$ cat config.mk
export PLATFORM = ihp-sg13g2
export DESIGN_NAME = perceptron_trainer_flat
export DESIGN_NICKNAME = d
export VERILOG_FILES = /design/src/rtl/perceptron_pkg.sv /design/src/rtl/perceptron_trainer_if.sv /design/src/rtl/perceptron_neuron.sv /design/src/rtl/perceptron_trainer.sv /design/src/flat_wrapper.sv
export SDC_FILE = /design/constraint.sdc
export NUM_CORES = 1
export LEC_CHECK = 0
export ABC_AREA = 1
export ABC_CLOCK_PERIOD_IN_PS = 1400
export BUFFER_PORTS_ARGS = -buffer_cell sg13g2_buf_1
export CORE_MARGIN = 25
export CORE_UTILIZATION = 53
export CTS_CLUSTER_SIZE = 8
export DETAILED_ROUTE_END_ITERATION = 10
export GPL_TIMING_DRIVEN = 1
export PLACE_DENSITY = 0.83
export SLEW_MARGIN = 30
export SYNTH_ARGS = -nofsm -noshare
export SYNTH_HDL_FRONTEND = slang
export SYNTH_SLANG_ARGS = --single-unit
$ cat constraint.sdc
create_clock -name clk -period 1.4 [get_ports clk]
set_input_delay 0.07 -clock clk [delete_from_list [all_inputs] [get_ports clk]]
set_output_delay 0.07 -clock clk [all_outputs]
set_load 0.01 [all_outputs]
$ cat src/rtl/perceptron_pkg.sv
// Shared types, constants and helpers for the perceptron trainer.
package perceptron_pkg;

   typedef enum logic [2:0] {
      IDLE,
      CLEAR,
      EVAL,
      UPDATE,
      EPOCH_END,
      DONE
   } state_t;

   typedef logic signed [1:0] err_t;

   localparam int LIMIAR = 1;

   // Signed add clamped to the range of a width-bit two's-complement value (width <= 32).
   function automatic logic signed [31:0] sat_add(input logic signed [31:0] a,
                                                  input logic signed [31:0] b,
                                                  input int unsigned        width);
      logic signed [32:0] sum;
      logic signed [32:0] hi;
      logic signed [32:0] lo;
      sum = 33'(a) + 33'(b);
      hi  = (33'sd1 <<< (width - 1)) - 33'sd1;
      lo  = -(33'sd1 <<< (width - 1));
      if (sum > hi) begin
         return 32'(hi);
      end
      if (sum < lo) begin
         return 32'(lo);
      end
      return 32'(sum);
   endfunction

endpackage

$ cat src/rtl/perceptron_trainer_if.sv
// Host-side bus of the perceptron trainer: control, table writes and trained results.
interface perceptron_trainer_if #(
   parameter int unsigned N_IN   = 2,
   parameter int unsigned W_W    = 8,
   parameter int unsigned N_SAMP = 4,
   parameter int unsigned EP_W   = 4
);
   localparam int unsigned AW = $clog2(N_SAMP);

   logic                   start;
   logic [EP_W-1:0]        epocas;
   logic                   wr_en;
   logic [AW-1:0]          wr_addr;
   logic [N_IN-1:0]        wr_x;
   logic                   wr_y;
   logic                   busy;
   logic                   done;
   logic                   converged;
   logic [N_IN*W_W-1:0]    w;
   logic [W_W-1:0]         bias;
   logic [EP_W-1:0]        ep_count;

   modport master (
      output start, epocas, wr_en, wr_addr, wr_x, wr_y,
      input  busy, done, converged, w, bias, ep_count
   );

   modport slave (
      input  start, epocas, wr_en, wr_addr, wr_x, wr_y,
      output busy, done, converged, w, bias, ep_count
   );
endinterface

$ cat src/rtl/perceptron_neuron.sv
// Combinational neuron: weighted sum, thresholded prediction and signed error.
// Bias input and s+bias>=0 decision rule exist only with PERCEPTRON_BIAS_EN.
module perceptron_neuron
   import perceptron_pkg::*;
#(
   parameter int unsigned N_IN = 2,
   parameter int unsigned W_W  = 8
) (
   input  logic [N_IN-1:0]        x,
   input  logic                   y,
   input  logic [N_IN*W_W-1:0]    w,
`ifdef PERCEPTRON_BIAS_EN
   input  logic signed [W_W-1:0]  bias,
`endif
   output logic                   pred_c,
   output err_t                   err_c
);
   localparam int unsigned SW = W_W + $clog2(N_IN + 1);

   logic signed [SW-1:0] s_c;
`ifdef PERCEPTRON_BIAS_EN
   logic signed [SW:0]   sb_c;
`endif

   // Sum is wide enough that N_IN full-scale weights cannot overflow it.
   always_comb begin
      s_c = '0;
      for (int i = 0; i < int'(N_IN); i++) begin
         if (x[i]) begin
            s_c = s_c + SW'(signed'(w[i*W_W +: W_W]));
         end
      end
   end

   always_comb begin
`ifdef PERCEPTRON_BIAS_EN
      sb_c   = (SW+1)'(s_c) + (SW+1)'(bias);
      pred_c = ~sb_c[SW];
`else
      pred_c = (s_c >= SW'(LIMIAR));
`endif
      err_c  = err_t'({1'b0, y}) - err_t'({1'b0, pred_c});
   end

endmodule

$ cat src/rtl/perceptron_trainer.sv
// Perceptron trainer: sample table, control FSM, saturating weights, early stop.
// Optional trainable bias when PERCEPTRON_BIAS_EN is defined.
module perceptron_trainer
   import perceptron_pkg::*;
#(
   parameter int unsigned N_IN   = 2,
   parameter int unsigned W_W    = 8,
   parameter int unsigned N_SAMP = 4,
   parameter int unsigned EP_W   = 4
) (
   input  logic                 clk,
   input  logic                 rst_n,
   perceptron_trainer_if.slave  bus
);
   localparam int unsigned AW = $clog2(N_SAMP);

   state_t               state_q, state_d;
   logic [N_IN-1:0]      x_tab [N_SAMP];
   logic                 y_tab [N_SAMP];
   logic [AW-1:0]        n_q;
   logic [EP_W-1:0]      ep_q;
   logic [EP_W-1:0]      ep_next_c;
   logic [EP_W-1:0]      epocas_q;
   logic [N_IN*W_W-1:0]  w_q;
   logic signed [W_W-1:0] bias_q;
   err_t                 err_q;
   err_t                 err_c;
   logic                 pred_c;
   logic                 err_flag_q;
   logic                 busy_q, done_q, conv_q;
   logic                 last_c;

   assign ep_next_c = ep_q + EP_W'(1);
   assign last_c    = (n_q == AW'(N_SAMP - 1));

   perceptron_neuron #(.N_IN(N_IN), .W_W(W_W)) u_neuron (
      .x      (x_tab[n_q]),
      .y      (y_tab[n_q]),
      .w      (w_q),
`ifdef PERCEPTRON_BIAS_EN
      .bias   (bias_q),
`endif
      .pred_c (pred_c),
      .err_c  (err_c)
   );

   always_ff @(posedge clk or negedge rst_n) begin
      if (!rst_n) state_q <= IDLE;
      else        state_q <= state_d;
   end

   always_comb begin
      state_d = state_q;
      case (state_q)
         IDLE:      if (bus.start) state_d = CLEAR;
         CLEAR:     state_d = (epocas_q == '0) ? DONE : EVAL;
         EVAL:      state_d = UPDATE;
         UPDATE:    state_d = last_c ? EPOCH_END : EVAL;
         EPOCH_END: state_d = (!err_flag_q || ep_next_c == epocas_q) ? DONE : EVAL;
         DONE:      state_d = IDLE;
         default:   state_d = IDLE;
      endcase
   end

   // Datapath, table and registered status outputs.
   always_ff @(posedge clk or negedge rst_n) begin
      if (!rst_n) begin
         for (int k = 0; k < int'(N_SAMP); k++) begin
            x_tab[k] <= '0;
            y_tab[k] <= 1'b0;
         end
         n_q        <= '0;
         ep_q       <= '0;
         epocas_q   <= '0;
         w_q        <= '0;
         bias_q     <= '0;
         err_q      <= '0;
         err_flag_q <= 1'b0;
         busy_q     <= 1'b0;
         done_q     <= 1'b0;
         conv_q     <= 1'b0;
      end else begin
         if (bus.wr_en && !busy_q) begin
            x_tab[bus.wr_addr] <= bus.wr_x;
            y_tab[bus.wr_addr] <= bus.wr_y;
         end
         busy_q <= (state_d != IDLE);
         done_q <= (state_d == DONE);
         case (state_q)
            IDLE: if (bus.start) epocas_q <= bus.epocas;
            CLEAR: begin
               w_q        <= '0;
               bias_q     <= '0;
               n_q        <= '0;
               ep_q       <= '0;
               conv_q     <= 1'b0;
               err_flag_q <= 1'b0;
            end
            EVAL: err_q <= err_c;
            UPDATE: begin
               if (err_q != '0) begin
                  for (int i = 0; i < int'(N_IN); i++) begin
                     if (x_tab[n_q][i]) begin
                        w_q[i*W_W +: W_W] <= W_W'(sat_add(32'(signed'(w_q[i*W_W +: W_W])),
                                                          32'(err_q), W_W));
                     end
                  end
`ifdef PERCEPTRON_BIAS_EN
                  bias_q <= W_W'(sat_add(32'(bias_q), 32'(err_q), W_W));
`endif
                  err_flag_q <= 1'b1;
               end
               if (!last_c) n_q <= n_q + AW'(1);
            end
            EPOCH_END: begin
               ep_q <= ep_next_c;
               if (!err_flag_q) begin
                  conv_q <= 1'b1;
               end else if (ep_next_c != epocas_q) begin
                  err_flag_q <= 1'b0;
                  n_q        <= '0;
               end
            end
            default: ;
         endcase
      end
   end

   assign bus.busy      = busy_q;
   assign bus.done      = done_q;
   assign bus.converged = conv_q;
   assign bus.w         = w_q;
   assign bus.ep_count  = ep_q;
`ifdef PERCEPTRON_BIAS_EN
   assign bus.bias      = bias_q;
`else
   assign bus.bias      = '0;
`endif

endmodule

$ cat src/flat_wrapper.sv
// flat-port wrapper written by rule: the top's interface ports become plain ports
module perceptron_trainer_flat import perceptron_pkg::*;
#(
   parameter int unsigned N_IN   = 2,
   parameter int unsigned W_W    = 8,
   parameter int unsigned N_SAMP = 4,
   parameter int unsigned EP_W   = 4
)
  (clk, rst_n, bus_start, bus_epocas, bus_wr_en, bus_wr_addr, bus_wr_x, bus_wr_y, bus_busy, bus_done, bus_converged, bus_w, bus_bias, bus_ep_count);
  perceptron_trainer_if #(.N_IN(N_IN), .W_W(W_W), .N_SAMP(N_SAMP), .EP_W(EP_W)) bus_i ();
  input  logic clk;
  input  logic rst_n;
  input wire logic [$bits(bus_i.start)-1:0] bus_start;
  input wire logic [$bits(bus_i.epocas)-1:0] bus_epocas;
  input wire logic [$bits(bus_i.wr_en)-1:0] bus_wr_en;
  input wire logic [$bits(bus_i.wr_addr)-1:0] bus_wr_addr;
  input wire logic [$bits(bus_i.wr_x)-1:0] bus_wr_x;
  input wire logic [$bits(bus_i.wr_y)-1:0] bus_wr_y;
  output wire logic [$bits(bus_i.busy)-1:0] bus_busy;
  output wire logic [$bits(bus_i.done)-1:0] bus_done;
  output wire logic [$bits(bus_i.converged)-1:0] bus_converged;
  output wire logic [$bits(bus_i.w)-1:0] bus_w;
  output wire logic [$bits(bus_i.bias)-1:0] bus_bias;
  output wire logic [$bits(bus_i.ep_count)-1:0] bus_ep_count;
  assign bus_i.start = bus_start;
  assign bus_i.epocas = bus_epocas;
  assign bus_i.wr_en = bus_wr_en;
  assign bus_i.wr_addr = bus_wr_addr;
  assign bus_i.wr_x = bus_wr_x;
  assign bus_i.wr_y = bus_wr_y;
  assign bus_busy = bus_i.busy;
  assign bus_done = bus_i.done;
  assign bus_converged = bus_i.converged;
  assign bus_w = bus_i.w;
  assign bus_bias = bus_i.bias;
  assign bus_ep_count = bus_i.ep_count;
  perceptron_trainer #(.N_IN(N_IN), .W_W(W_W), .N_SAMP(N_SAMP), .EP_W(EP_W)) u_core (.clk(clk), .rst_n(rst_n), .bus(bus_i));
endmodule
; After elaboration in Yosys (flattened, before gate mapping)
; Cells that the tools add are included.
[classes]
muxes = 60
n_lt_le_gt_ge = 8
add_sub_neg = 6
n_shift = 0
n_div = 0
n_eq_ne = 15
bitwise = 2
multipliers = 0
reduce_logical = 18
[op_table]
columns = operator, n
row1 = two-way mux 8 bit, 10
row2 = case mux 16 bit (2 select lines), 1
row3 = two-way mux 1 bit, 25
row4 = two-way mux 10 bit, 2
row5 = adder 8 x 2 -> 9 bit, 2
row6 = > comparator 9 x 8 -> 1 bit (second input constant), 2
row7 = < comparator 9 x 8 -> 1 bit (second input constant), 2
row8 = two-way mux 16 bit, 1
row9 = case mux 3 bit (5 select lines), 1
row10 = two-way mux 2 bit, 6
row11 = two-way mux 3 bit, 4
row12 = adder 10 x 8 -> 10 bit, 1
row13 = >= comparator 10 x 2 -> 1 bit (second input constant), 1
row14 = bitwise mux 8 bit, 1
row15 = != test 2 bit (second input constant), 4
row16 = case mux 4 bit (2 select lines), 1
row17 = equality test 3 x 2 -> 1 bit (second input constant), 2
row18 = equality test 3 bit (second input constant), 2
row19 = >= comparator 3 bit (second input constant), 2
row20 = != test 2 x 1 -> 1 bit (second input constant), 3
row21 = inverter 2 -> 3 bit, 2
row22 = case mux 2 bit (3 select lines), 1
row23 = AND reduction 2 bit, 3
row24 = AND reduction 3 bit, 2
row25 = other kinds (23), 28
[word_totals]
latchBits = 0
elab_cells = 128
mem_count = 0
regBits = 47
mem_bits_ro = 0
mem_bits_rw = 0

; Longest topological paths before layout
; Gate-level depths: netlist (run 1).
[logic_depth]
word_depth = 16
mapped_depth = 21

; By module
; Synthesis (run 1) repeated with hierarchy kept, for this count alone.
[hier_totals]
hier_cells = 434
hier_area_um2 = 5800.4
[by_module_without_submodules]
columns = module, n_inst, cells_each, area_per_inst_um2, seq_area_each_um2
row1 = perceptron_trainer, 1, 362, 5116.5, 2302.5
row2 = perceptron_neuron, 1, 72, 684.0, 0.0

; Worst setup path before layout (run 1)
; OpenSTA, ideal clock, no wires.
[synth_timing]
path_type = register -> register
startpoint = reg u_core.w_q[1] (netlist: u_core.bus.w[1])
endpoint = reg u_core.w_q[1] (netlist: u_core.bus.w[1])
t_required_ns = 1.266
synth_period_minus_slack_ns = 1.591
path_stages_with_launch = 17
n_path_buf = 0
arrival_ns = 1.457
path_slack_ns = -0.191
path_cell_list = dfrbpq_1 xor2_1 inv_1 nor2_2 a21oi_2 o21ai_1 inv_1 a21oi_2 inv_2 a21o_1 o21ai_1 inv_1 nand4_1 nand3b_1 nand2_1 nand2_1 o21ai_1
[synth_between]
elab_chain_cells = 12
word_cells_on_any_way = 18
classes_between = 1 x add/sub / 2 x order compare / 15 x mux
[synth_rtl]
columns = item, line
row1 = from (decl), perceptron_trainer.sv:24  ; logic [N_IN*W_W-1:0] w_q;
row2 = "from (signal, indexed assignment)", perceptron_trainer.sv:104  ; w_q[i*W_W +: W_W] <= W_W'(sat_add(32'(signed'(w_q[i*W_W +: W_W])),
row3 = adder 8 x 2 -> 9 bit (*), perceptron_pkg.sv:24  ; sum = 33'(a) + 33'(b);
row4 = < comparator 9 x 8 -> 1 bit, perceptron_pkg.sv:30  ; if (sum < lo) begin
row5 = two-way mux 1 bit (2 in a row), perceptron_pkg.sv:30
row6 = two-way mux 1 bit, perceptron_trainer.sv:103  ; if (x_tab[n_q][i]) begin
row7 = two-way mux 1 bit, perceptron_trainer.sv:101  ; if (err_q != '0) begin
row8 = two-way mux 1 bit, perceptron_trainer.sv:89  ; case (state_q)
row9 = two-way mux 8 bit, perceptron_pkg.sv:33  ; return 32'(sum);
row10 = two-way mux 8 bit (*), perceptron_pkg.sv:30
row11 = two-way mux 8 bit (*), perceptron_trainer.sv:103
row12 = two-way mux 16 bit (*), perceptron_trainer.sv:101
row13 = case mux 16 bit (2 select lines) (*), perceptron_trainer.sv:89
; Mark *: on every way between the ends. The rest lies on a longest branch, timed or not. The select of a mux whose other input is x is not followed.
; A chain may end at the register's enable or synchronous reset.

; Worst setup path in the final report (run 1)
[layout_timing]
startpoint = reg u_core.err_q[1]
endpoint = reg u_core.w_q[9] (netlist: u_core.bus.w[9])
[layout_between]
elab_chain_cells = 12
word_cells_on_any_way = 21
classes_between = 1 x add/sub / 2 x order compare / 1 x eq/ne / 15 x mux / 2 x reduce/logical
[layout_rtl]
columns = item, line
row1 = from (decl), perceptron_trainer.sv:26  ; err_t err_q;
row2 = from (signal assigned), perceptron_trainer.sv:99  ; EVAL: err_q <= err_c;
row3 = adder 8 x 2 -> 9 bit, perceptron_pkg.sv:24
row4 = < comparator 9 x 8 -> 1 bit, perceptron_pkg.sv:30
row5 = two-way mux 1 bit (2 in a row), perceptron_pkg.sv:30
row6 = two-way mux 1 bit, perceptron_trainer.sv:103
row7 = two-way mux 1 bit, perceptron_trainer.sv:101
row8 = two-way mux 1 bit, perceptron_trainer.sv:89
row9 = two-way mux 8 bit, perceptron_pkg.sv:33
row10 = two-way mux 8 bit, perceptron_pkg.sv:30
row11 = two-way mux 8 bit, perceptron_trainer.sv:103
row12 = two-way mux 16 bit, perceptron_trainer.sv:101
row13 = case mux 16 bit (2 select lines), perceptron_trainer.sv:89
; Several ways; a longest one is shown, not always the timed one. The select of a mux whose other input is x is not followed.

==> Flow_metrics.wiki, run 1 <==
{| class="wikitable"
! Metric !! Value
|-
| Leakage Power || 237 nW
|-
| Crit path required time || 1.50 ns
|-
| HPWL Detailed || 9650 µm
|-
| Synth unique cells || 31
|-
| Pins Over Slew Limit || 0
|-
| Chain of cells forming the critical path || buf_2 -> xor2_1 -> inv_1 -> buf_1 -> buf_1 -> buf_1 -> buf_1 -> buf_1 -> buf_1 -> buf_1 -> buf_1 -> buf_1 -> buf_1 -> buf_1 -> buf_1 -> nand2_1 -> nand3b_1 -> nand2_1 -> nand2_1 -> o21ai_1
|-
| Number of global-route vias before repair || 3424
|-
| Critical path launch point type || register
|-
| Total gr overflow || 0
|-
| Power spent charging and discharging nets || 2.18 mW
|-
| Max_slew headroom || 87.1%
|-
| Remaining number of nets flagged by the antenna check after routing || 0
|-
| Final worst path period share || 123%
|-
| Yosys top cell area share || 40.4%
|-
| Iteration-0 DRC Markers || 213
|-
| Time the worst path needs with I/O delays and setup || 1.72 ns
|-
| Synth warnings || 1
|-
| Register-to-register path setup slack || -0.32 ns
|-
| PwrDens || 822 mW/mm²
|-
| R2r worst-path depth || 20
|-
| Taps Inserted || 0
|-
| Number of hold violations in the final report || 0
|-
| Max-fanout violation count || 0
|-
| Routed length per placed instance || 21.2 µm
|-
| Via count || 3610
|-
| Worst reg2reg endpoint || u_core.bus.w[9]$_DFFE_PN0P_
|-
| Number of buffers created by CTS || 9
|-
| Relative contribution of sequential cells to total power || 44.6%
|-
| Cell-internal power || 3.94 mW
|-
| Post-layout worst setup margin || -0.317 ns
|-
| Chip height || 154 µm
|-
| Avg Synthesized Cell Area || 12.9 µm²
|-
| Largest net degree at the start of global routing || 9
|-
| Number of H-tree branching levels || 3
|-
| Type of the worst setup path || register to register
|-
| Most frequent cell on the critical path || sg13g2_buf_1
|-
| Total wirelength of the detailed-routed design || 13600 µm
|-
| Global-route wire length before repair || 21600 µm
|-
| Min-Delay Path Class || primary input to register
|-
| Area Overhead vs Synth || 30.5%
|-
| CTS tree || built
|-
| Switching power share of the total || 35.6%
|-
| Core Box Area || 0.0105 mm²
|-
| Combined global-route utilization of all metal layers || 7.83%
|-
| Clock Tree Buf Depth || 2
|-
| Clock Tree Root || sg13g2_buf_4
|-
| Placement Rows || 27
|-
| Cell taking the most area after synthesis || sg13g2_dfrbpq_1
|-
| Run status || finished, violations left
|-
| CP Capture Type || register
|-
| Final #Nets || 650
|-
| Number of maximum-capacitance constraint violations || 0
|-
| Count of buffers from port buffering || 35
|-
| Most used flip-flop cell after synthesis || sg13g2_dfrbpq_1
|-
| Most common cell in the synthesized netlist || sg13g2_nand2_1
|-
| Initial antenna violation count || 0
|-
| Top post-synthesis cells by count || 97 x sg13g2_nand2_1, 62 x sg13g2_inv_1, 50 x sg13g2_o21ai_1, 47 x sg13g2_dfrbpq_1, 35 x sg13g2_nor2_1
|-
| Slew of the pin with the lowest slew margin || 0.324 ns
|-
| Number of antenna cells inserted || 0
|-
| Fraction of power consumed by the clock network || 9.6%
|-
| Die area || 0.0236 mm²
|-
| Final total negative setup slack || -4.67 ns
|-
| Failing checks || setup timing
|-
| CP Max Fanout || 4
|-
| Data arrival time at the worst-slack endpoint || 1.82 ns
|-
| Launch instance of the worst register-to-register path || u_core.err_q[1]$_DFFE_PN0P_
|-
| Comb pwr share || 45.8%
|-
| Final setup fails || 18
|-
| Number of inserted filler cells in the final layout || 511
|-
| Num ports || 44
|-
| RSZ-0062 raised after global routing || true
|-
| Library cell contributing the largest single delay on the critical path || sg13g2_dfrbpq_2
|-
| Post-route DRC violation count || 0
|-
| Routability congestion estimate from global placement || 0.507
|-
| Clock tree skew after final layout || 0.0111 ns
|-
| Total of flip-flops plus latches after synthesis || 47
|-
| Initial Utilization || 54.2%
|-
| Pre-Repair DR Iteration Count || 4
|-
| Share of synthesized area occupied by flip-flops and latches || 40.4%
|-
| Max IR drop VDD || 0.0174 V
|-
| Number of vias per cell || 5.64
|-
| Ranking of synthesized cells by area || sg13g2_dfrbpq_1 40%, sg13g2_nand2_1 12%, sg13g2_o21ai_1 7.9%
|-
| Post-synth design cell area || 0.00571 mm²
|-
| Worst setup path start || u_core.err_q[1]$_DFFE_PN0P_
|-
| Die Width || 154 µm
|-
| Crit-path max cell delay || 0.21 ns
|-
| Source-to-sink clock delay at the later pin of the worst-skew pair || 0.24 ns
|-
| Count of mapped cells out of synthesis || 444
|-
| Final core utilization || 70.7%
|-
| Fraction of final layout cells with drive strength greater than 1 || 16.9%
|-
| Number of clock sinks seen by CTS || 47
|-
| Worst setup endpoint || u_core.bus.w[9]$_DFFE_PN0P_
|-
| Maximum clock rate || 582 MHz
|-
| Clk slew on worst S/H paths || 0.06 ns
|}
-- worst max-delay path, delay by kind of cell (launching register included) --
family / cells / cell delay [ns]
buf+inv: 14 / 0.96
simple gates: 4 / 0.24
flops: 1 / 0.21
xor+xnor: 1 / 0.10
compound gates: 1 / 0.06
-- power by group through the flow --
stage	Combinational, mW	Sequential [mW]	Clock (mW)
floorplan	1.56	2.74	0
global placement	2.23	2.73	0
detailed placement	2.34	2.75	0
CTS	2.61	2.73	0.599
global route	3.09	2.77	0.652
finish	2.80	2.73	0.587
-- worst min path at each step --
stage	start	to	slack (ns)	depth (start not counted)
CTS	bus_epocas[3]	u_core.epocas_q[3]$_DFFE_PN0P_	0.01	2
floorplan	rst_n	u_core.bus.busy$_DFF_PN0_	0.17	0
detailed placement	bus_epocas[1]	u_core.epocas_q[1]$_DFFE_PN0P_	0.25	3
finish	bus_epocas[2]	u_core.epocas_q[2]$_DFFE_PN0P_	0.02	2
global route	bus_epocas[2]	u_core.epocas_q[2]$_DFFE_PN0P_	0.004	2
global placement	bus_epocas[1]	u_core.epocas_q[1]$_DFFE_PN0P_	0.24	3
-- per-stage QoR --
step	hold WS, ns	instances	total power, mW	setup WS (ns)	instance area [µm²]
after global placement	0.244	552	4.96	-0.270	6500
after detailed placement	0.251	552	5.08	-0.317	6500
final	0.0240	640	6.12	-0.317	7440
after CTS	0.0131	636	5.94	-0.260	7340
after floorplan	0.167	451	4.30	-0.143	5770
after global routing	0.00370	640	6.52	-0.440	7440
-- per-layer routing --
metal | GRT usage [%] | vias to the layer above | wire length (µm)
Metal1 | - | 1838 | -
Metal2 | 21.7 | 1591 | 7340
Metal3 | 10.3 | 176 | 4940
Metal4 | 0.769 | 5 | 1210
Metal5 | 0 | - | 67
-- what timing repair did --
action,4_1_cts,5_1_grt
setup buffers,72,8
cloned,0,0
gates resized for setup,41,17
pin swaps,34,29
hold endpoints to repair,1,0
hold buffers,1,0
setup endpoints to repair,18,20
-- logic make-up (layout without fill, tap and decap cells) --
group,after synthesis,count (layout),share of synthesized area (%)
mux,3,3,0.954
flops,47,47,40.4
compound gates,79,79,13.4
simple gates,214,214,31.2
other cells,1,8,0.127
buf+inv,81,270,9.09
xor+xnor,19,19,4.83
-- placed cells by master, fill, tap and decap left out, types with 2 or more instances in the layout --
cell type,instances
sg13g2_a21oi_1,15
sg13g2_a21oi_2,9
sg13g2_a221oi_1,2
sg13g2_a22oi_1,2
sg13g2_and2_1,2
sg13g2_buf_1,178
sg13g2_buf_2,10
sg13g2_buf_4,14
sg13g2_buf_8,2
sg13g2_dfrbpq_1,42
sg13g2_dfrbpq_2,5
sg13g2_inv_1,61
sg13g2_inv_2,3
sg13g2_mux2_1,3
sg13g2_nand2_1,62
sg13g2_nand2_2,45
sg13g2_nand2b_1,9
sg13g2_nand3_1,25
sg13g2_nand3b_1,3
sg13g2_nand4_1,5
sg13g2_nor2_1,30
sg13g2_nor2_2,11
sg13g2_nor2b_1,8
sg13g2_nor2b_2,4
sg13g2_nor3_1,5
sg13g2_nor3_2,3
sg13g2_o21ai_1,50
sg13g2_tielo,8
sg13g2_xnor2_1,13
sg13g2_xor2_1,6
-- area by class of cell --
cell class | count | area, µm² | area share [%]
Multi-Input combinational cell | 315 | 3060 | 41.1
Sequential cell | 47 | 2310 | 31.1
Timing Repair Buffer | 192 | 1490 | 20.0
Inverter | 64 | 359 | 4.83
Clock buffer | 13 | 160 | 2.14
Tie cell | 8 | 58.1 | 0.780
Clock inverter | 1 | 5.44 | 0.0731
-- flip-flops by register name, indices dropped and copies added, names as in the netlist --
name	count
u_core.n_q	2
u_core.bus.converged	1
u_core.x_tab	8
u_core.err_q	2
u_core.err_flag_q	1
u_core.state_q	3
u_core.bus.done	1
u_core.bus.busy	1
u_core.y_tab	4
u_core.epocas_q	4
u_core.bus.w	16
u_core.bus.ep_count	4
No activity file was read; power rests on OpenSTA's default activity.
==> inputs of run 2 (changes only) <==
--- a/config.mk
+++ b/config.mk
@@ -14,6 +14,7 @@
 export DETAILED_ROUTE_END_ITERATION = 10
 export GPL_TIMING_DRIVEN = 1
 export PLACE_DENSITY = 0.83
+export SETUP_SLACK_MARGIN = 0.05
 export SLEW_MARGIN = 30
 export SYNTH_ARGS = -nofsm -noshare
 export SYNTH_HDL_FRONTEND = slang
==> Flow_metrics.wiki, run 2 (synthesis gave the netlist of run 1 again) <==
{| class="wikitable"
! Metric !! Value
|-
| Post-route DRC violation count || 0 (unchanged)
|-
| R2r worst-path depth || 18 (-10%)
|-
| Clk slew on worst S/H paths || 0.05 ns (about the same)
|-
| HPWL Detailed || 9410 µm (-2.5%)
|-
| Dpl cells || 557 (+0.91%)
|-
| Number of clock sinks seen by CTS || 47 (unchanged)
|-
| Clock Tree Root || sg13g2_buf_4
|-
| CP Capture Type || register
|-
| Metal3 wirelength from detailed routing || 4760 µm (-3.7%)
|-
| Initial Utilization || 54.2% (unchanged)
|-
| Max IR drop VDD || 0.0135 V (-23%)
|-
| Max_slew headroom || 85.5% (-1.6 points)
|-
| Number of antenna cells inserted || 0 (unchanged)
|-
| Max-fanout violation count || 0 (unchanged)
|-
| Worst slack at placement || -0.330 ns (-0.0130 ns)
|-
| Area Overhead vs Synth || 24.6%
|-
| Global-route wire length before repair || 19400 µm (-10%)
|-
| Die Width || 154 µm (unchanged)
|-
| Min-Delay Path Class || primary input to register
|-
| Most common library cell in the layout ignoring fill and taps || sg13g2_buf_1
|-
| Count of buffers from port buffering || 35 (unchanged)
|-
| Number of global-route vias before repair || 3124 (-8.8%)
|-
| Fraction of final layout cells with drive strength greater than 1 || 16.1% (-0.76 points)
|-
| Initial antenna violation count || 0 (unchanged)
|-
| Critical path launch point type || register
|-
| Metal2 Wirelength || 7020 µm (-4.4%)
|-
| Routability congestion estimate from global placement || 0.500 (-1.4%)
|-
| Placement Rows || 27 (unchanged)
|-
| Number of hold violations in the final report || 0 (unchanged)
|-
| Crit-path max cell delay || 0.22 ns (about the same)
|-
| Via count || 3265 (-9.6%)
|-
| RSZ-0062 raised after global routing || true
|-
| Placed cell area || 0.00653 mm² (+0.50%)
|-
| Maximum clock rate || 580 MHz (-0.50%)
|-
| CP Max Fanout || 5 (+1)
|-
| Taps Inserted || 0 (unchanged)
|-
| Hold Path Stages || 2 (unchanged)
|-
| Number of maximum-capacitance constraint violations || 0 (unchanged)
|-
| Total gr overflow || 0 (unchanged)
|-
| Leading cell types in the layout, fill and taps excluded || 142 x sg13g2_buf_1, 67 x sg13g2_nand2_1, 59 x sg13g2_inv_1, 50 x sg13g2_o21ai_1
|-
| Chip height || 154 µm (unchanged)
|-
| Number of inserted filler cells in the final layout || 555 (+8.6%)
|-
| Type of the worst setup path || register to register
|-
| Highest routing layer actually used || Metal4
|-
| Iteration-0 DRC Markers || 252 (+18%)
|-
| Clock Tree Buf Depth || 2 (unchanged)
|-
| Source-to-sink clock delay at the later pin of the worst-skew pair || 0.23 ns (about the same)
|-
| Leakage Power || 249 nW (+5.0%)
|-
| Data arrival time at the worst-slack endpoint || 1.84 ns (+0.02 ns)
|-
| Slew of the pin with the lowest slew margin || 0.363 ns (+0.0394 ns)
|-
| Run status || finished, violations left
|-
| Core Box Area || 0.0105 mm² (unchanged)
|-
| Overall power of the completed layout || 5.95 mW (-2.8%)
|-
| Most frequent cell on the critical path || sg13g2_nand3_1
|-
| Final #Nets || 612 (-5.8%)
|-
| PwrDens || 836 mW/mm² (+1.7%)
|-
| Combined global-route utilization of all metal layers || 7.08% (-0.75 points)
|-
| Count of placed standard cells in the final layout, fillers left out || 602 (-5.9%)
|-
| Critical path depth || 18 (-10%)
|-
| Die area || 0.0236 mm² (unchanged)
|-
| Number of buffers created by CTS || 9 (unchanged)
|-
| Largest net degree at the start of global routing || 9 (unchanged)
|-
| Library cell contributing the largest single delay on the critical path || sg13g2_dfrbpq_2
|-
| Crit path required time || 1.51 ns (about the same)
|-
| Chain of cells forming the critical path || inv_4 -> nor2_2 -> buf_1 -> nor3_2 -> nor2_2 -> o21ai_1 -> nor2b_2 -> nand2_2 -> nand3_1 -> nand3_1 -> nand2_1 -> nand2b_1 -> nor2b_2 -> nand3_1 -> nand2_2 -> nand2_2 -> nand3_1 -> nand2_1
|-
| Pre-Repair DR Iteration Count || 4 (unchanged)
|-
| Number of vias per cell || 5.42 (-3.8%)
|-
| Post-layout worst setup margin || -0.325 ns (-0.00870 ns)
|-
| Time the worst path needs with I/O delays and setup || 1.73 ns (+0.00870 ns)
|-
| Number of H-tree branching levels || 3 (unchanged)
|-
| Final worst path period share || 123% (+0.62 points)
|-
| Routed length per placed instance || 20.7 µm (-2.4%)
|-
| Cell family with the largest share of critical-path delay || simple AND/OR/NAND/NOR gates
|-
| Remaining number of nets flagged by the antenna check after routing || 0 (unchanged)
|-
| CTS tree || built
|-
| Num ports || 44 (unchanged)
|-
| Final setup fails || 18 (unchanged)
|-
| Clock tree skew after final layout || 0.00324 ns (-0.00790 ns)
|-
| Routed wl Metal4 || 660 µm (-45%)
|-
| Flip-flop count of the largest register after layout || 16 (unchanged)
|-
| Total wirelength of the detailed-routed design || 12400 µm (-8.2%)
|-
| Cell area after layout || 0.00711 mm² (-4.5%)
|-
| Failing checks || setup timing
|-
| Pins Over Slew Limit || 0 (unchanged)
|-
| Buffers & Inverters on Critical Path || 2 (-12)
|}
==> run 2: repair_timing <==
action	4_1_cts	5_1_grt
setup endpoints to repair	18	24
pin swaps	26	17
resized for setup	34	12
hold buffers	0	3
hold endpoints to repair	0	3
setup buffers	16	14
==> run 2: metal layers <==
layer,vias up,global-route usage [%]
Metal4,0,0.231
Metal2,1409,19.4
Metal1,1760,-
Metal5,-,0
Metal3,96,9.82
==> run 2: final timing paths <==
| check | from | endpoint | slack (ns) |
|---|---|---|---|
| max reg2reg | u_core.n_q[0]$_DFFE_PN0P_ | u_core.err_q[1]$_DFFE_PN0P_ | -0.33 |
| min in group asynchronous | rst_n | u_core.bus.w[15]$_DFFE_PN0P_ | 0.15 |
| min | bus_epocas[2] | u_core.epocas_q[2]$_DFFE_PN0P_ | 0.03 |
| min reg2reg | u_core.y_tab[2]$_DFFE_PN0P_ | u_core.y_tab[2]$_DFFE_PN0P_ | 0.30 |
| max | u_core.n_q[0]$_DFFE_PN0P_ | u_core.err_q[1]$_DFFE_PN0P_ | -0.33 |
| max in group asynchronous | rst_n | u_core.bus.converged$_DFFE_PN0P_ | 0.81 |
==> run 2: worst reg2reg max path, stage by stage (launching register included) <==
cell and delay, ns:
sg13g2_dfrbpq_2 0.22, sg13g2_inv_4 0.04, sg13g2_nor2_2 0.04, sg13g2_buf_1 0.07, sg13g2_nor3_2 0.08, sg13g2_nor2_2 0.08, sg13g2_o21ai_1 0.13, sg13g2_nor2b_2 0.14
sg13g2_nand2_2 0.06, sg13g2_nand3_1 0.05, sg13g2_nand3_1 0.16, sg13g2_nand2_1 0.07, sg13g2_nand2b_1 0.08, sg13g2_nor2b_2 0.09, sg13g2_nand3_1 0.04, sg13g2_nand2_2 0.05
sg13g2_nand2_2 0.03, sg13g2_nand3_1 0.10, sg13g2_nand2_1 0.07
==> run 2: layout make-up <==
| type | instances | area [µm²] | share of cell area (%) |
|---|---|---|---|
| multi-input cells | 315 | 3010 | 42.3 |
| clock inverters | 1 | 5.44 | 0.0765 |
| inverters | 64 | 363 | 5.10 |
| repair buffers | 154 | 1200 | 16.9 |
| tie cells | 8 | 58.1 | 0.816 |
| clock buffers | 13 | 160 | 2.24 |
| flip-flops and latches | 47 | 2320 | 32.6 |
==> run 2: power breakdown <==
part / internal [mW] / switching [mW]
Clock: 0.271 / 0.310
Combinational: 1.10 / 1.53
Sequential: 2.49 / 0.251
==> run 2: metrics by stage <==
| step | setup TNS (ns) | hold slack (ns) | utilization [%] |
|---|---|---|---|
| 2_1_floorplan | -1.68 | 0.167 | - |
| 3_3_place_gp | -3.08 | 0.244 | 62.0 |
| 3_5_place_dp | -4.27 | 0.263 | 62.0 |
| 4_1_cts | -3.94 | 0.00505 | 65.9 |
| 5_1_grt | -7.20 | 0.0131 | 67.5 |
| 6_report | -4.61 | 0.0317 | 67.5 |
==> inputs of run 3 (changes only) <==
--- a/config.mk
+++ b/config.mk
@@ -9,11 +9,11 @@
 export ABC_CLOCK_PERIOD_IN_PS = 1400
 export BUFFER_PORTS_ARGS = -buffer_cell sg13g2_buf_1
 export CORE_MARGIN = 25
-export CORE_UTILIZATION = 53
+export CORE_UTILIZATION = 45
 export CTS_CLUSTER_SIZE = 8
 export DETAILED_ROUTE_END_ITERATION = 10
 export GPL_TIMING_DRIVEN = 1
-export PLACE_DENSITY = 0.83
+export PLACE_DENSITY = 0.73
 export SETUP_SLACK_MARGIN = 0.05
 export SLEW_MARGIN = 30
 export SYNTH_ARGS = -nofsm -noshare
==> constraint.sdc (replaced) <==
create_clock -name clk -period 1.4 [get_ports clk]
set_input_delay 0.07 -clock clk [delete_from_list [all_inputs] [get_ports clk]]
set_output_delay 0.07 -clock clk [all_outputs]
set_load 0.05 [all_outputs]
==> Flow_metrics.wiki, run 3 (synthesis gave the netlist of run 1 again) <==
{| class="wikitable"
! Metric !! Value
|-
| Count of buffers from port buffering || 35 (unchanged)
|-
| Core Box Area || 0.0123 mm² (+16%)
|-
| Post-route DRC violation count || 0 (unchanged)
|-
| Type of the worst setup path || register to register
|-
| Via count || 3229 (-1.1%)
|-
| CP Max Fanout || 5 (unchanged)
|-
| Fraction of final layout cells with drive strength greater than 1 || 17.6% (+1.5 points)
|-
| Final setup fails || 18 (unchanged)
|-
| Maximum clock rate || 574 MHz (-0.96%)
|-
| Most common library cell in the layout ignoring fill and taps || sg13g2_buf_1
|-
| Crit-path max cell delay || 0.24 ns (+0.02 ns)
|-
| Combined global-route utilization of all metal layers || 6.32% (-0.76 points)
|-
| CP Capture Type || register
|-
| Max_slew headroom || 87.1% (+1.5 points)
|-
| Chain of cells forming the critical path || buf_1 -> nand2_2 -> nor2b_2 -> nor2_2 -> nand2_2 -> buf_1 -> nand3_1 -> nand2_2 -> buf_1 -> nor2_1 -> nor3_1 -> nand2_1 -> a21oi_2 -> nand2_2 -> nand2_1 -> nand3_1 -> nand2_2 -> nand2_2 -> nand3_1 -> nand2_1
|-
| Buffers & Inverters on Critical Path || 3 (+1)
|-
| Cell family with the largest share of critical-path delay || simple AND/OR/NAND/NOR gates
|-
| Clk slew on worst S/H paths || 0.05 ns (about the same)
|-
| Slew of the pin with the lowest slew margin || 0.325 ns (-0.0386 ns)
|-
| Worst hold-check slack || 0.0212 ns (-0.0104 ns)
|-
| Flip-flop count of the largest register after layout || 16 (unchanged)
|-
| Iteration-0 DRC Markers || 181 (-28%)
|-
| Number of inserted filler cells in the final layout || 705 (+27%)
|-
| Number of H-tree branching levels || 3 (unchanged)
|-
| Overall power of the completed layout || 6.18 mW (+4.0%)
|-
| CTS tree || built
|-
| Clock tree skew after final layout || 0.00528 ns (+0.00204 ns)
|-
| Pins Over Slew Limit || 0 (unchanged)
|-
| Chip height || 163 µm (+5.8%)
|-
| Most frequent cell on the critical path || sg13g2_nand2_2
|-
| Leading cell types in the layout, fill and taps excluded || 143 x sg13g2_buf_1, 64 x sg13g2_nand2_1, 60 x sg13g2_inv_1, 50 x sg13g2_o21ai_1, 43 x sg13g2_nand2_2
|-
| Data arrival time at the worst-slack endpoint || 1.86 ns (+0.02 ns)
|-
| Number of vias per cell || 5.36 (-1.1%)
|-
| Placement Rows || 29 (+7.4%)
|-
| Number of maximum-capacitance constraint violations || 0 (unchanged)
|-
| Run status || finished, violations left
|-
| Max-fanout violation count || 0 (unchanged)
|-
| Number of buffers created by CTS || 9 (unchanged)
|-
| Pre-Repair DR Iteration Count || 4 (unchanged)
|-
| Remaining number of nets flagged by the antenna check after routing || 0 (unchanged)
|-
| Die area || 0.0264 mm² (+12%)
|-
| Min-Delay Path Class || primary input to register
|-
| Number of clock sinks seen by CTS || 47 (unchanged)
|-
| Total gr overflow || 0 (unchanged)
|-
| Routability congestion estimate from global placement || 0.502 (+0.32%)
|-
| Number of antenna cells inserted || 0 (unchanged)
|-
| RSZ-0062 raised after global routing || true
|-
| Total wirelength of the detailed-routed design || 12300 µm (-1.3%)
|-
| PwrDens || 867 mW/mm² (+3.8%)
|-
| Crit path required time || 1.51 ns (about the same)
|-
| Global-route wire length before repair || 19300 µm (-0.63%)
|-
| Time the worst path needs with I/O delays and setup || 1.74 ns (+0.0167 ns)
|-
| Post-layout worst setup margin || -0.342 ns (-0.0167 ns)
|-
| Largest net degree at the start of global routing || 9 (unchanged)
|-
| Source-to-sink clock delay at the later pin of the worst-skew pair || 0.24 ns (about the same)
|-
| Library cell contributing the largest single delay on the critical path || sg13g2_dfrbpq_2
|-
| HPWL Detailed || 9310 µm (-1.1%)
|-
| Number of global-route vias before repair || 3165 (+1.3%)
|-
| Number of hold violations in the final report || 0 (unchanged)
|-
| Final #Nets || 612 (unchanged)
|-
| Final worst path period share || 124% (+1.2 points)
|-
| Routed length per placed instance || 20.4 µm (-1.3%)
|-
| Die Width || 163 µm (+5.8%)
|-
| Initial Utilization || 46.5% (-7.6 points)
|-
| Max IR drop VDD || 0.0178 V (+32%)
|-
| Taps Inserted || 0 (unchanged)
|-
| Final core utilization || 58.1% (-9.4 points)
|-
| Leakage Power || 355 nW (+43%)
|-
| Clock Tree Buf Depth || 2 (unchanged)
|-
| Clock Tree Root || sg13g2_buf_4
|-
| Initial antenna violation count || 0 (unchanged)
|-
| Area Overhead vs Synth || 24.9%
|-
| Critical path launch point type || register
|-
| Failing checks || setup timing
|-
| Num ports || 44 (unchanged)
|}
-- run 3: cell types whose count changed in the layout (fill, tap and decap cells not counted), moves of 2 or more --
cell / delta
sg13g2_dfrbpq_1: -2
sg13g2_dfrbpq_2: +2
sg13g2_dlygate4sd3_1: -2
sg13g2_nand2_1: -3
sg13g2_nand2_2: +3
sg13g2_nor2b_1: -3
sg13g2_nor2b_2: +3
-- run 3: per-layer routing --
metal / vias to the layer above / track usage (%) / part of all wire (%) / routed length [µm]
Metal1: 1756 / - / - / -
Metal2: 1409 / 16.4 / 56 / 6860
Metal3: 64 / 9.55 / 40 / 4940
Metal4: 0 / 0.121 / 3.9 / 477
Metal5: - / 0 / 0 / 0
-- run 3: path summary, 6_finish.rpt --
kind / startpoint / to / slack (ns) / depth (start not counted)
worst max-delay path: u_core.n_q[0]$_DFFE_PN0P_ / u_core.err_q[1]$_DFFE_PN0P_ / -0.34 / 20
worst min-delay path: bus_epocas[0] / u_core.epocas_q[0]$_DFFE_PN0P_ / 0.02 / 2
worst max register to register: u_core.n_q[0]$_DFFE_PN0P_ / u_core.err_q[1]$_DFFE_PN0P_ / -0.34 / 20
worst min register to register: u_core.x_tab[5]$_DFFE_PN0P_ / u_core.x_tab[5]$_DFFE_PN0P_ / 0.30 / 2
max in group asynchronous: rst_n / u_core.bus.w[4]$_DFFE_PN0P_ / 0.88 / 3
min in group asynchronous: rst_n / u_core.x_tab[3]$_DFFE_PN0P_ / 0.16 / 1
-- run 3: area by class of cell --
cell class,instances,area (µm²),area share (%)
repair buffers,154,1190,16.7
inverters,64,361,5.06
multi-input cells,315,3030,42.5
clock buffers,13,160,2.24
clock inverters,1,5.44,0.0764
tie cells,8,58.1,0.814
flip-flops and latches,47,2320,32.5
-- run 3: metrics by stage --
step / setup WS [ns] / cell area [µm²] / cells / TNS [ns]
after CTS: -0.288 / 6920 / 585 / -3.43
after global placement: -0.256 / 6550 / 554 / -2.56
after detailed placement: -0.309 / 6550 / 554 / -3.87
final: -0.342 / 7130 / 602 / -4.13
after floorplan: -0.236 / 5800 / 451 / -2.72
after global routing: -0.494 / 7130 / 602 / -7.18
-- run 3: repair_timing --
action,CTS,global route
pin swaps,10,18
hold buffers,1,0
setup buffers,16,17
resized for setup,20,24
endpoints found under the setup margin,18,24
endpoints found under the hold margin,1,0
-- run 3: power breakdown --
group          switching [mW]  internal [mW]  total, mW
clock                   0.318          0.271      0.590
sequential              0.256           2.49       2.75
combinational            1.72           1.12       2.85
